**src/rtl/record_byte_serializer.sv**
```systemverilog
// record_byte_serializer
// Accepts one typed record (kind, tag, payload) per input handshake and
// emits it as a framed byte stream: tag, header {kind, len}, then len
// payload bytes least-significant first. Reserved kinds are consumed,
// dropped and counted.
//
// Ports:
//   clk, rst        - clock, synchronous active-high reset
//   in_valid/ready  - record handshake
//   in_kind         - 0=NULL, 1=BYTE, 2=INT, 3=RSVD
//   in_tag          - record tag byte
//   in_data         - payload, byte 0 in bits [7:0]
//   out_valid/ready - byte handshake
//   out_byte        - stream byte
//   out_last        - final byte of the frame
//   err_count       - dropped reserved records, saturating at 255
module record_byte_serializer #(
    parameter int unsigned DATA_BYTES = 4
) (
    input  logic                    clk,
    input  logic                    rst,
    input  logic                    in_valid,
    output logic                    in_ready,
    input  logic [1:0]              in_kind,
    input  logic [7:0]              in_tag,
    input  logic [8*DATA_BYTES-1:0] in_data,
    output logic                    out_valid,
    input  logic                    out_ready,
    output logic [7:0]              out_byte,
    output logic                    out_last,
    output logic [7:0]              err_count
);

    localparam int unsigned DW      = 8 * DATA_BYTES;
    localparam logic [5:0]  INT_LEN = 6'(DATA_BYTES);

    localparam logic [1:0] K_NULL = 2'd0;
    localparam logic [1:0] K_BYTE = 2'd1;
    localparam logic [1:0] K_INT  = 2'd2;
    localparam logic [1:0] K_RSVD = 2'd3;

    typedef enum logic [1:0] {
        IDLE    = 2'd0,
        TAG     = 2'd1,
        HDR     = 2'd2,
        PAYLOAD = 2'd3
    } state_t;

    state_t          state;
    logic [1:0]      hold_kind;
    logic [7:0]      hold_tag;
    logic [DW-1:0]   hold_data;
    logic [5:0]      hold_len;
    logic [5:0]      idx;

    // Payload length implied by the record kind.
    function automatic logic [5:0] len_of(input logic [1:0] kind);
        case (kind)
            K_NULL:  len_of = 6'd0;
            K_BYTE:  len_of = 6'd1;
            K_INT:   len_of = INT_LEN;
            default: len_of = 6'd0;
        endcase
    endfunction

    // Select payload byte i (byte 0 = least significant).
    function automatic logic [7:0] data_byte(input logic [DW-1:0] d, input logic [5:0] i);
        data_byte = 8'(d >> {i, 3'b000});
    endfunction

    // Ready is gated by rst so nothing is accepted in a reset cycle.
    assign in_ready = (state == IDLE) && !rst;

    // Frame sequencer; every output update is staged one cycle ahead so the
    // outputs come straight from flops and hold until their handshake.
    always_ff @(posedge clk) begin
        if (rst) begin
            state     <= IDLE;
            out_valid <= 1'b0;
            out_byte  <= 8'h00;
            out_last  <= 1'b0;
            err_count <= 8'h00;
            hold_kind <= 2'd0;
            hold_tag  <= 8'h00;
            hold_data <= '0;
            hold_len  <= 6'd0;
            idx       <= 6'd0;
        end else begin
            case (state)
                IDLE: begin
                    if (in_valid) begin
                        if (in_kind == K_RSVD) begin
                            if (err_count != 8'hFF) begin
                                err_count <= err_count + 8'd1;
                            end
                        end else begin
                            hold_kind <= in_kind;
                            hold_tag  <= in_tag;
                            hold_data <= in_data;
                            hold_len  <= len_of(in_kind);
                            out_valid <= 1'b1;
                            out_byte  <= in_tag;
                            out_last  <= 1'b0;
                            state     <= TAG;
                        end
                    end
                end
                TAG: begin
                    if (out_ready) begin
                        out_byte <= {hold_kind, hold_len};
                        out_last <= (hold_len == 6'd0);
                        state    <= HDR;
                    end
                end
                HDR: begin
                    if (out_ready) begin
                        if (hold_len == 6'd0) begin
                            out_valid <= 1'b0;
                            out_last  <= 1'b0;
                            state     <= IDLE;
                        end else begin
                            idx      <= 6'd0;
                            out_byte <= data_byte(hold_data, 6'd0);
                            out_last <= (hold_len == 6'd1);
                            state    <= PAYLOAD;
                        end
                    end
                end
                PAYLOAD: begin
                    if (out_ready) begin
                        if (out_last) begin
                            out_valid <= 1'b0;
                            out_last  <= 1'b0;
                            state     <= IDLE;
                        end else begin
                            idx      <= idx + 6'd1;
                            out_byte <= data_byte(hold_data, idx + 6'd1);
                            out_last <= ((idx + 6'd2) == hold_len);
                        end
                    end
                end
                default: state <= IDLE;
            endcase
        end
    end

    // hold_tag is kept for debug visibility of the in-flight record.
    logic unused_ok;
    assign unused_ok = ^hold_tag;

endmodule
```
**config.mk**
```make
export PLATFORM = asap7
export DESIGN_NAME = record_byte_serializer
export DESIGN_NICKNAME = d
export VERILOG_FILES = /design/src/rtl/record_byte_serializer.sv
export SDC_FILE = /design/constraint.sdc
export NUM_CORES = 1
export LEC_CHECK = 0
export ABC_CLOCK_PERIOD_IN_PS = 220
export BUFFER_PORTS_ARGS = -buffer_cell BUFx2_ASAP7_75t_R
export CAP_MARGIN = 20
export CORE_UTILIZATION = 50
export CORNER = BC
export DETAILED_ROUTE_END_ITERATION = 8
export GPL_ROUTABILITY_DRIVEN = 0
export PLACE_DENSITY = 0.72
export SYNTH_ARGS = -nofsm -noshare
export SYNTH_HDL_FRONTEND = slang
export SYNTH_SLANG_ARGS = --single-unit
```
**constraint.sdc**
```tcl
# times in ps, capacitances in fF
create_clock -name clk -period 220 [get_ports clk]
set_input_delay 22 -clock clk [delete_from_list [all_inputs] [get_ports clk]]
set_output_delay 22 -clock clk [all_outputs]
set_load 1 [all_outputs]
```
======== Word level (Yosys, flattened, before mapping) ========
Index checks and enable logic that the tools add are counted.
cells by class
  $add $sub $neg .......................... 3
  eq/ne operators ......................... 18
  shifts and indexed selects .............. 1
  muxes and demuxes ....................... 37
  bitwise logic cells ..................... 1
  reductions and logical operators ........ 13
operators with widths
  operator                                       number
  two-way mux 8 bit                              7
  one-hot mux 8 bit (4 select lines)             1
  right shift 32 x 9 -> 8 bit                    1
  two-way mux 6 bit                              4
  != test 2 bit, second input constant           9
  two-way mux 2 bit                              7
  AND reduction 7 bit                            2
  two-way mux 1 bit                              13
  one-hot mux 6 bit (2 select lines)             1
  AND reduction 5 bit                            2
  adder 8 x 1 -> 8 bit, second input constant    1
  == test 2 bit, second input constant           4
  != test 8 bit, second input constant           1
  one-hot mux 2 bit (4 select lines)             1
  adder 6 x 1 -> 6 bit, second input constant    1
  adder 6 x 2 -> 6 bit, second input constant    1
  == test 6 x 1 -> 1 bit, second input constant  1
  == test 6 bit                                  1
  zero test 6 bit                                1
  one-hot mux 3 bit (2 select lines)             1
  AND reduction 6 bit                            1
  == test 2 x 1 -> 1 bit, second input constant  2
  one-hot mux 1 bit (4 select lines)             1
  AND reduction 4 bit                            1
  8 further kinds                                8
storage, ports and cells
  register bits after elaboration ......... 66
  input bits .............................. 46

======== Depth between registers and ports, before layout ========
Gate-level depths: netlist of the first run.
  depth after elaboration ................. 5
  gate-level depth with buffers ........... 7
  mapped depth without buffers ............ 5

======== Least setup slack after synthesis of the first run ========
OpenSTA, ideal clock, no wires.
  path type ............................... reg2reg
  start ................................... register state[0]
  end ..................................... register err_count[4]
  arrival time ............................ 169.3 ps
  required time ........................... 205.0 ps
  path slack .............................. 35.7 ps
  stages on the path, launching flop included .. 6
  cell sequence ........................... DFFHQNx1 AND5x1 OA31x2 AND4x1 XNOR2x2 AND2x2
between the ends
  cells in the longest elaborated chain, start to end .. 2
RTL lines
  what                                  line  source
  start, declared                       49    state_t state;
  start signal, assigned                78    state <= IDLE;
  start signal, assigned                104   state <= TAG;
  start signal, assigned                112   state <= HDR;
  zero test 2 bit                       89    case (state)
  AND reduction 4 bit (no source line)  n/a
  end signal, assigned                  94    err_count <= err_count + 8'd1;
  end, declared                         31    output logic [7:0] err_count
No other way between the ends.
A chain may end at the register's enable or synchronous reset.

======== Final worst setup path of the first run ========
  start ................................... register state[0]
  end ..................................... register idx[3]
between the ends
  cells in the longest elaborated chain, start to end .. 3
  elaborated cells on any way between the ends .. 9
  classes of those cells .................. eq/ne: 6; mux: 1; reduce/logical: 2
RTL lines
  what                                                                         line  source
  == test 2 bit                                                                89
  != test 2 bit (no source line) / nonzero test 2 bit (equally long branches)  n/a
  AND reduction 5 bit (no source line)                                         n/a
  end signal, assigned                                                         136   idx <= idx + 6'd1;
  end, declared                                                                54    logic [5:0] idx;
Several ways; a longest one is shown, not always the timed one.

==> impl_metrics.csv, run 1 <==
group,metric,value,unit
outcome,status,"finished clean",
synthesis,avgSynthCellArea,0.128,um^2
critical_path,cp.required,258,ps
die,dieHeight,11.8,um
synthesis,synthCells,374,
min_path,min_path_type,"in2reg",
synthesis,synth_area,48.0,um^2
layout,regArea,18.1,um^2
clock_network,cts-htree-levels,3,
sta,slew_violations,0,
layout,fillers,505,
grt,grt_pass1_wl,1640,um
sta,period_share,90.7,%
critical_path,start_kind,"flop",
placement,placed_area,53.6,um^2
synthesis,ys_seq_elements,62,
layout,syn_to_final_growth,21.6,%
clock_network,cts_tree,"built",
power,p_total,0.00189,W
critical_path,reg2reg_from,"state[0]",
critical_path,regToRegEndpoint,"idx[3]",
drt,first_iter_violations,114,
die,rows,35,
layout,fin_util,63.5,%
clock_network,clk_latency,47,ps
drt,via_count,3793,
drt,wl_per_cell,1.80,um
clock_network,clockRootBuffer,"BUFx2",
sta,worst_pin_slew,82.0,ps
critical_path,worstPathCellList,"BUFx3 > AND3x1 > OR4x2 > OR4x1 > OAI21x1 > AO32x1",
die,die_width,11.8,um
clock_network,cts.repair.resized,0,
sta,rsz0062_at_grt,"false",
power,p_seq_share,38.9,%
layout,drive_gt1_share,48.1,%
critical_path,critPathKind,"reg2reg",
grt,grt_util_all_layers,9.11,%
sta,finClkSkew,4.15,ps
min_path,worstHoldEndpoint,"state[0]",
grt,grt_max_degree,36,
sta,hold_ws,2.68,ps
clock_network,clkSinkCount,62,
synthesis,yosys_warnings,1,
sta,timing.fmax,5010,MHz
die,core,91.9,um^2
min_path,hold_path.startpoint,"out_ready",
critical_path,endpoint_kind,"flop",
layout,layout.nets,521,
power,clockPowerShare,19.0,%
critical_path,cpMaxStageDelayCell,"DFFHQNx1",
critical_path,cp.arrival,237,ps
critical_path,cp_max_fo,17,
die,fp.dieArea,139,um^2
drt,drcViolationCount,0,
sta,relSlewSlack,74.4,%
clock_network,cts_buffers,9,
placement,dp_hpwl,731,um
run,max-cap-violations,0,
power,cell_internal_pwr,0.00123,W
power,power.leakage,36.3,nW
sta,hold_violations,0,
clock_network,clk_pin_slew,24,ps
critical_path,crit_path_max_incr_delay,47,ps
synthesis,syn-num-nets,420,
layout,antennaDiodeCount,0,
power,power_density,32400,nW/um^2
power,irDropWorstVdd,8.48,mV
min_path,holdPathStages,3,
die,pin_count,65,
synthesis,synth_cell_type_count,32,
placement,io_buffers,64,
grt,grt_pass1_vias,3625,
sta,finalSetupTns,0,ps
layout,fin_area,58.3,um^2
sta,setup_viol,0,
die,start_util,52.2,%
power,p_switching,0.000656,W
sta,fin_crit,199,ps
layout,multi_input_area,25.5,um^2
power,switching_share,34.7,%
power,p_comb_share,42.2,%
drt,postRouteAntennaNets,0,
critical_path,reg2reg_depth,6,
drt,dr.pass1.iters,4,
critical_path,critPathLaunch,"state[0]",
clock_network,clockBufferDepth,2,
grt,overflow,0,
synthesis,yosysSeqAreaShare,37.7,%
critical_path,r2r_slack,21,ps
drt,avgViaCountPerCell,6.90,
drt,wl,992,um
## worst max-delay path by stage
stage,endpoint,cells past startpoint
final,idx[3],6
after global routing,idx[5],6
after CTS,idx[3],6
after detailed placement,idx[5],6
after global placement,idx[5],6
after floorplan,err_count[4],5
## Yosys cell counts
cell type	number	share of area [%]
BUFx3	7	1.3
AOI21x1	7	1.7
AO21x1	28	5.1
OA31x2	1	0.46
BUFx2	15	2.3
AND2x2	10	1.8
AO32x1	17	4.1
NOR3x1	3	1.0
NOR2x1	9	1.6
INVx1	39	3.6
NAND3x2	1	0.61
AND5x1	1	0.24
NAND2x1	39	7.1
AO221x1	1	0.30
OR4x2	1	0.24
OA211x2	42	10
OAI21x1	16	3.9
OR3x1	6	1.1
AOI211x1	1	0.36
BUFx12f	1	0.55
XNOR2x2	3	1.0
AO21x2	1	0.21
OR4x1	2	0.43
AND3x1	7	1.3
AOI221x1	2	0.85
OA21x2	18	3.8
NAND3x1	1	0.33
BUFx4f	2	0.49
AND4x1	8	1.7
BUFx6f	3	0.91
DFFHQNx1	62	38
OR2x2	20	3.6
## worst max-delay path: cells and delay by family, from the launching register on
kind            cells  cell delay, ps
simple gates        3              88
flops               1              47
buf+inv             1              29
compound gates      2              25
## repair_timing
item,in CTS,in global routing
setup buffers,0,0
hold buffers,35,4
setup endpoints to repair,0,0
hold endpoints to repair,41,4
## cell usage in the layout (no fill, tap or decap), drive strengths merged
cell	netlist	layout
OR4	3	3
OAI21	16	16
XNOR2	3	3
AOI221	2	2
OR3	6	6
AND5	1	1
INV	39	42
NAND3	2	2
AND3	7	7
OA211	42	42
DFFHQN	62	62
BUF	28	131
AO221	1	1
OA21	18	18
OR2	20	20
OA31	1	1
NOR3	3	3
AO21	29	29
AND2	10	10
AOI211	1	1
NAND2	39	39
AOI21	7	7
AND4	8	8
NOR2	9	9
AO32	17	17
## sequential cells by signal, indices dropped and copies added, names as in the netlist
name / cells
out_valid: 1
hold_len: 2
out_byte: 8
state: 2
idx: 6
out_last: 1
err_count: 8
hold_kind: 2
hold_data: 32
## power by group through the flow
stage | combinational, W | sequential, W | clock [W]
after floorplan | 0.000707 | 0.000730 | 0
after global placement | 0.000775 | 0.000752 | 0
after detailed placement | 0.000778 | 0.000752 | 0
after CTS | 0.000794 | 0.000734 | 0.000360
after global routing | 0.000834 | 0.000741 | 0.000375
final | 0.000796 | 0.000734 | 0.000358
## metal layers
metal / wire, um / global-route usage [%]
M2: 368 / 20.1
M4: 90 / 3.20
M5: 46 / 2.95
M6: 0 / 0
M3: 487 / 18.3
M7: 0 / 0
## logic make-up after synthesis
group / synth area share (%)
xor+xnor: 1.00
flops: 37.7
compound gates: 31.1
simple gates: 21.2
buf+inv: 9.06
## stage by stage
step / setup slack (ps) / std cells
2_1_floorplan: 35.7 / 374
3_3_place_gp: 22.6 / 495
3_5_place_dp: 20.9 / 495
4_1_cts: 21.9 / 546
5_1_grt: 14.2 / 550
6_report: 20.5 / 550
## final cells by class
cell class	count	share of cell area [%]
Clock inverter	3	0.425
Tap cell	70	3.50
Timing Repair Buffer	118	15.5
Inverter	39	2.93
Sequential cell	62	31.0
Multi-Input combinational cell	245	43.8
Clock buffer	13	2.80
(Power assumes the default switching activity.)
==> run 2, diff against run 1 <==
Settings changed: CORE_ASPECT_RATIO from default to 1.1, CORE_UTILIZATION 50 to 45, PLACE_DENSITY 0.72 to 0.66.
==> impl_metrics.csv, run 2 (synthesis gave the netlist of run 1 again) <==
group,metric,value,unit
critical_path,reg2reg_from,"state[1]",
clock_network,clockBufferDepth,2,
clock_network,clk_pin_slew,25,ps
sta,hold_violations,0,
drt,dr.pass1.iters,4,
sta,setup_ws,24.5,ps
clock_network,cts_tree,"built",
power,irDropWorstVdd,11.8,mV
sta,slew_violations,0,
critical_path,r2r_slack,25,ps
grt,grt_pass1_wl,1620,um
layout,top_regs,"hold_data: 32 flops, err_count: 8 flops, out_byte: 8 flops",
drt,avgViaCountPerCell,6.60,
grt,overflow,0,
drt,wl,1010,um
sta,fin_crit,195,ps
critical_path,reg2reg_depth,6,
critical_path,crit_buf_inv,2,
critical_path,regToRegEndpoint,"idx[2]",
drt,drcViolationCount,0,
clock_network,cts-htree-levels,3,
clock_network,cts.repair.resized,0,
placement,io_buffers,64,
sta,finalSetupTns,0,ps
layout,final_cell_mix,"113 x BUFx2, 62 x DFFHQNx1, 42 x OA211x2",
sta,relSlewSlack,65.2,%
die,start_util,46.6,%
power,power.leakage,36.7,nW
outcome,status,"finished clean",
layout,fin_area,58.9,um^2
min_path,hold_path.startpoint,"rst",
critical_path,path_common_cell,"AND4x1",
min_path,holdPathStages,3,
clock_network,clockRootBuffer,"BUFx2",
clock_network,clk_latency,47,ps
clock_network,cts-hold-fix-buffers,37,
layout,regMostFlops,"hold_data",
min_path,min_path_type,"in2reg",
drt,wl_per_cell,1.80,um
clock_network,cts_buffers,9,
critical_path,start_kind,"flop",
die,rows,39,
placement,placed_area,53.9,um^2
critical_path,cp.arrival,233,ps
critical_path,worstPathCellList,"BUFx6f > INVx1 > AND4x1 > AND4x1 > AO21x1 > AO32x1",
die,dieHeight,12.8,um
drt,via_count,3696,
grt,grt_pass1_vias,3594,
drt,first_iter_violations,118,
grt,grt_util_all_layers,8.37,%
sta,worst_pin_slew,111,ps
sta,rsz0062_at_grt,"false",
layout,instances_no_fill,560,
sta,hold_ws,4.61,ps
power,power_density,32700,nW/um^2
layout,antennaDiodeCount,0,
placement,dp_hpwl,744,um
layout,mostFrequentLayoutCell,"BUFx2",
clock_network,post_cts.repair.setup_buffers,0,
placement,dpl.cell_count,504,
sta,finClkSkew,3.40,ps
die,core,103,um^2
critical_path,cp_max_fo,19,
layout,drive_gt1_share,48.3,%
layout,syn_to_final_growth,22.9,%
drt,postRouteAntennaNets,0,
layout,largest_register_ffs,32,
min_path,worstHoldEndpoint,"err_count[5]",
sta,period_share,88.8,%
sta,timing.fmax,5120,MHz
run,max-cap-violations,0,
die,die_width,11.8,um
die,fp.dieArea,152,um^2
critical_path,cp.required,258,ps
clock_network,clkSinkCount,62,
die,pin_count,65,
critical_path,critPathKind,"reg2reg",
critical_path,crit_path_max_incr_delay,47,ps
grt,grt_max_degree,24,
placement,dp_slack,26.6,ps
sta,setup_viol,0,
critical_path,critical_path.top_delay_family,"simple AND/OR/NAND/NOR gates",
layout,layout.nets,523,
critical_path,endpoint_kind,"flop",
critical_path,cpMaxStageDelayCell,"DFFHQNx1",
run 2: changes by cell type in the layout (fill, tap and decap cells not counted):
cell    change
BUFx6f      +1
BUFx4f      +1
INVx3       -1
BUFx12      +1
run 2: worst max-delay path by stage:
stage / startpoint / endpoint / slack [ps] / cells past startpoint
finish: state[1] / idx[2] / 25 / 6
global placement: state[1] / idx[2] / 28 / 6
detailed placement: state[0] / idx[5] / 27 / 6
CTS: state[0] / idx[5] / 28 / 6
floorplan: state[0] / err_count[4] / 36 / 5
global route: state[0] / idx[5] / 21 / 6
run 2: report_power, final:
part           internal [W]  leakage, nW  total, W  switching (W)
sequential         0.000639         10.0  0.000735      0.0000957
combinational      0.000408         24.9  0.000801       0.000393
clock              0.000223         1.75  0.000392       0.000169
run 2: final cells by class:
cell class / count / area [um^2]
clock buffers: 14 / 1.91
clock inverters: 2 / 0.175
fillers: 588 / 44.0
flip-flops and latches: 62 / 18.1
repair buffers: 120 / 9.27
inverters: 39 / 1.71
well taps: 78 / 2.27
multi-input cells: 245 / 25.5
run 2: worst reg2reg max path, stage delays in order, from the launching register on:
cell and delay (ps):
DFFHQNx1 47, BUFx6f 23, INVx1 29, AND4x1 35, AND4x1 24, AO21x1 12
AO32x1 17
run 2: stage by stage:
step | total power [W] | util, %
after CTS | 0.00193 | 57.1
after detailed placement | 0.00154 | 52.4
after global routing | 0.00200 | 57.3
after floorplan | 0.00144 | -
final | 0.00193 | 57.3
after global placement | 0.00154 | 52.4
run 2: routing by layer:
layer  up-vias  part of all wire, %  wire length, um  GRT usage (%)
M3         196                   50              507           17.3
M2        1929                   37              375           17.6
M5           0                  3.8               38           3.51
M6           0                    0                0              0
M4          47                  8.4               85           2.45
M1        1524                    -                -              -
M7           -                    0                0              0
==> run 3, diff against run 2 <==
Settings changed: ABC_AREA from default to 1, PLACE_DENSITY 0.66 to 0.65.
==> impl_metrics.csv, run 3 <==
group,metric,value,unit
sta,finalSetupTns,0,ps
power,power_density,27800,nW/um^2
layout,final_cell_mix,"97 x BUFx2, 65 x INVx1, 62 x DFFHQNx1",
sta,period_share,92.6,%
drt,dr.pass1.iters,2,
layout,largest_register_ffs,32,
sta,hold_violations,0,
synthesis,synth_area,51.8,um^2
critical_path,critPathKind,"reg2reg",
grt,grt_pass1_wl,1650,um
sta,relSlewSlack,77.8,%
synthesis,yosysSeqAreaShare,34.9,%
synthesis,synthCells,415,
layout,regMostFlops,"hold_data",
min_path,min_path_type,"in2reg",
critical_path,reg2reg_depth,9,
layout,mostFrequentLayoutCell,"BUFx2",
placement,io_buffers,64,
clock_network,cts_buffers,9,
drt,first_iter_violations,91,
run,max-cap-violations,0,
sta,hold_ws,2.69,ps
clock_network,cts-htree-levels,3,
sta,timing.fmax,4910,MHz
drt,drcViolationCount,0,
power,power.leakage,36.8,nW
clock_network,clk_latency,46,ps
grt,overflow,0,
drt,via_count,3741,
placement,placed_area,57.8,um^2
grt,grt_pass1_vias,3691,
critical_path,cp.arrival,238,ps
synthesis,netlist.top_cell.by_area,"DFFHQNx1",
layout,top_regs,"hold_data: 32 flops, err_count: 8 flops, out_byte: 8 flops",
critical_path,cp.required,255,ps
die,dieHeight,13.2,um
drt,wl_per_cell,1.68,um
synthesis,ys_seq_elements,62,
sta,finClkSkew,3.35,ps
clock_network,clockBufferDepth,2,
synthesis,synth-main-ff-cell,"DFFHQNx1",
sta,rsz0062_at_grt,"false",
synthesis,synth_cell_type_count,31,
clock_network,cts-hold-fix-buffers,15,
grt,grt_max_degree,34,
layout,fin_util,55.0,%
clock_network,clockRootBuffer,"BUFx4",
power,irDropWorstVdd,9.69,mV
die,pin_count,65,
layout,syn_to_final_growth,19.4,%
synthesis,yosys_warnings,1,
sta,worst_pin_slew,71.0,ps
placement,dp_hpwl,786,um
synthesis,synthTopCellsByCount,"65 x INVx1, 62 x DFFHQNx1, 57 x NAND2x1",
synthesis,avgSynthCellArea,0.125,um^2
die,core,112,um^2
sta,fin_crit,204,ps
clock_network,cts_tree,"built",
critical_path,endpoint_kind,"flop",
layout,antennaDiodeCount,0,
drt,wl,1010,um
critical_path,cp_max_fo,7,
clock_network,post_cts.repair.setup_buffers,0,
critical_path,start_kind,"flop",
layout,fin_area,61.8,um^2
synthesis,synth_area_leaders,"DFFHQNx1 35%, OA21x2 11%, NAND2x1 9.6%, AOI21x1 6.3%, INVx1 5.5%",
die,rows,41,
synthesis,netlist.area_leader.share,34.9,%
grt,grt_util_all_layers,7.98,%
drt,postRouteAntennaNets,0,
die,die_width,12.2,um
die,start_util,46.1,%
layout,layout.nets,562,
layout,fillers,648,
sta,slew_violations,0,
outcome,status,"finished clean",
synthesis,synthArstFlopShare,0,%
die,fp.dieArea,162,um^2
layout,drive_gt1_share,42.3,%
synthesis,synth_most_common_cell,"INVx1",
min_path,holdPathStages,3,
clock_network,clkSinkCount,62,
synthesis,syn-num-nets,461,
clock_network,cts.repair.resized,0,
sta,setup_viol,0,
clock_network,clk_pin_slew,14,ps
drt,avgViaCountPerCell,6.24,
## run 3: cell count changes in the layout (fill, tap and decap cells not counted), moves of 17 or more
cell / delta
NAND2x1: +18
INVx1: +26
OR2x2: -20
AO32x1: -17
AOI21x1: +21
OA21x2: +37
OA211x2: -30
## run 3: cells by family after synthesis
group	count (synthesis)	share of synthesized area, %
AOI/OAI and AO/OA	148	32.4
xor gates and xnor gates	7	2.17
buffers and inverters	91	10.5
DFF	62	34.9
and+or+nand+nor	107	20.1
## run 3: cell type report
class	count	area, um^2	share of cell area, %
inverters	70	3.15	5.10
clock buffers	13	1.62	2.62
flip-flops and latches	62	18.1	29.3
repair buffers	111	8.30	13.4
multi-input cells	262	28.3	45.7
well taps	82	2.39	3.87
## run 3: worst paths after layout
kind	slack, ps	end	start
worst min-delay path	3	hold_data[3]	in_data[3]
worst min register to register	40	err_count[7]	err_count[7]
worst max register to register	16	idx[5]	state[0]
worst max-delay path	16	idx[5]	state[0]
## run 3: metal layers
metal  part of all wire (%)  track usage, %  vias to the layer above  routed length [um]
M1                        -               -                     1555                   -
M2                       39            17.2                     1992                 395
M3                       49            15.9                      149                 499
M4                      6.7            2.49                       45                  68
M5                      4.5            3.44                        0                  45
M6                        0               0                        0                   0
M7                        0               0                        -                   0
## run 3: critical path: stages, from the launching register on
cell	delay, ps
DFFHQNx1	47
INVx2	16
NAND2x2	17
INVx2	10
AO22x2	31
NOR2x2	19
NAND2x1	20
INVx1	12
NAND2x1	8
AOI21x1	9
## run 3: where the power goes
| group | switching [W] | internal (W) | leakage [nW] |
|---|---|---|---|
| Clock | 0.000147 | 0.000180 | 1.32 |
| Combinational | 0.000415 | 0.000332 | 25.4 |
| Sequential | 0.0000525 | 0.000589 | 10.1 |
| Total | 0.000614 | 0.00110 | 36.8 |
## run 3: through the flow
stage          std cells  total power, W  setup WS (ps)
2_1_floorplan        415         0.00130           18.6
3_3_place_gp         554         0.00139           17.3
3_5_place_dp         554         0.00139           13.6
4_1_cts              582         0.00172           17.7
5_1_grt              600         0.00178           9.32
6_report             600         0.00172           16.2
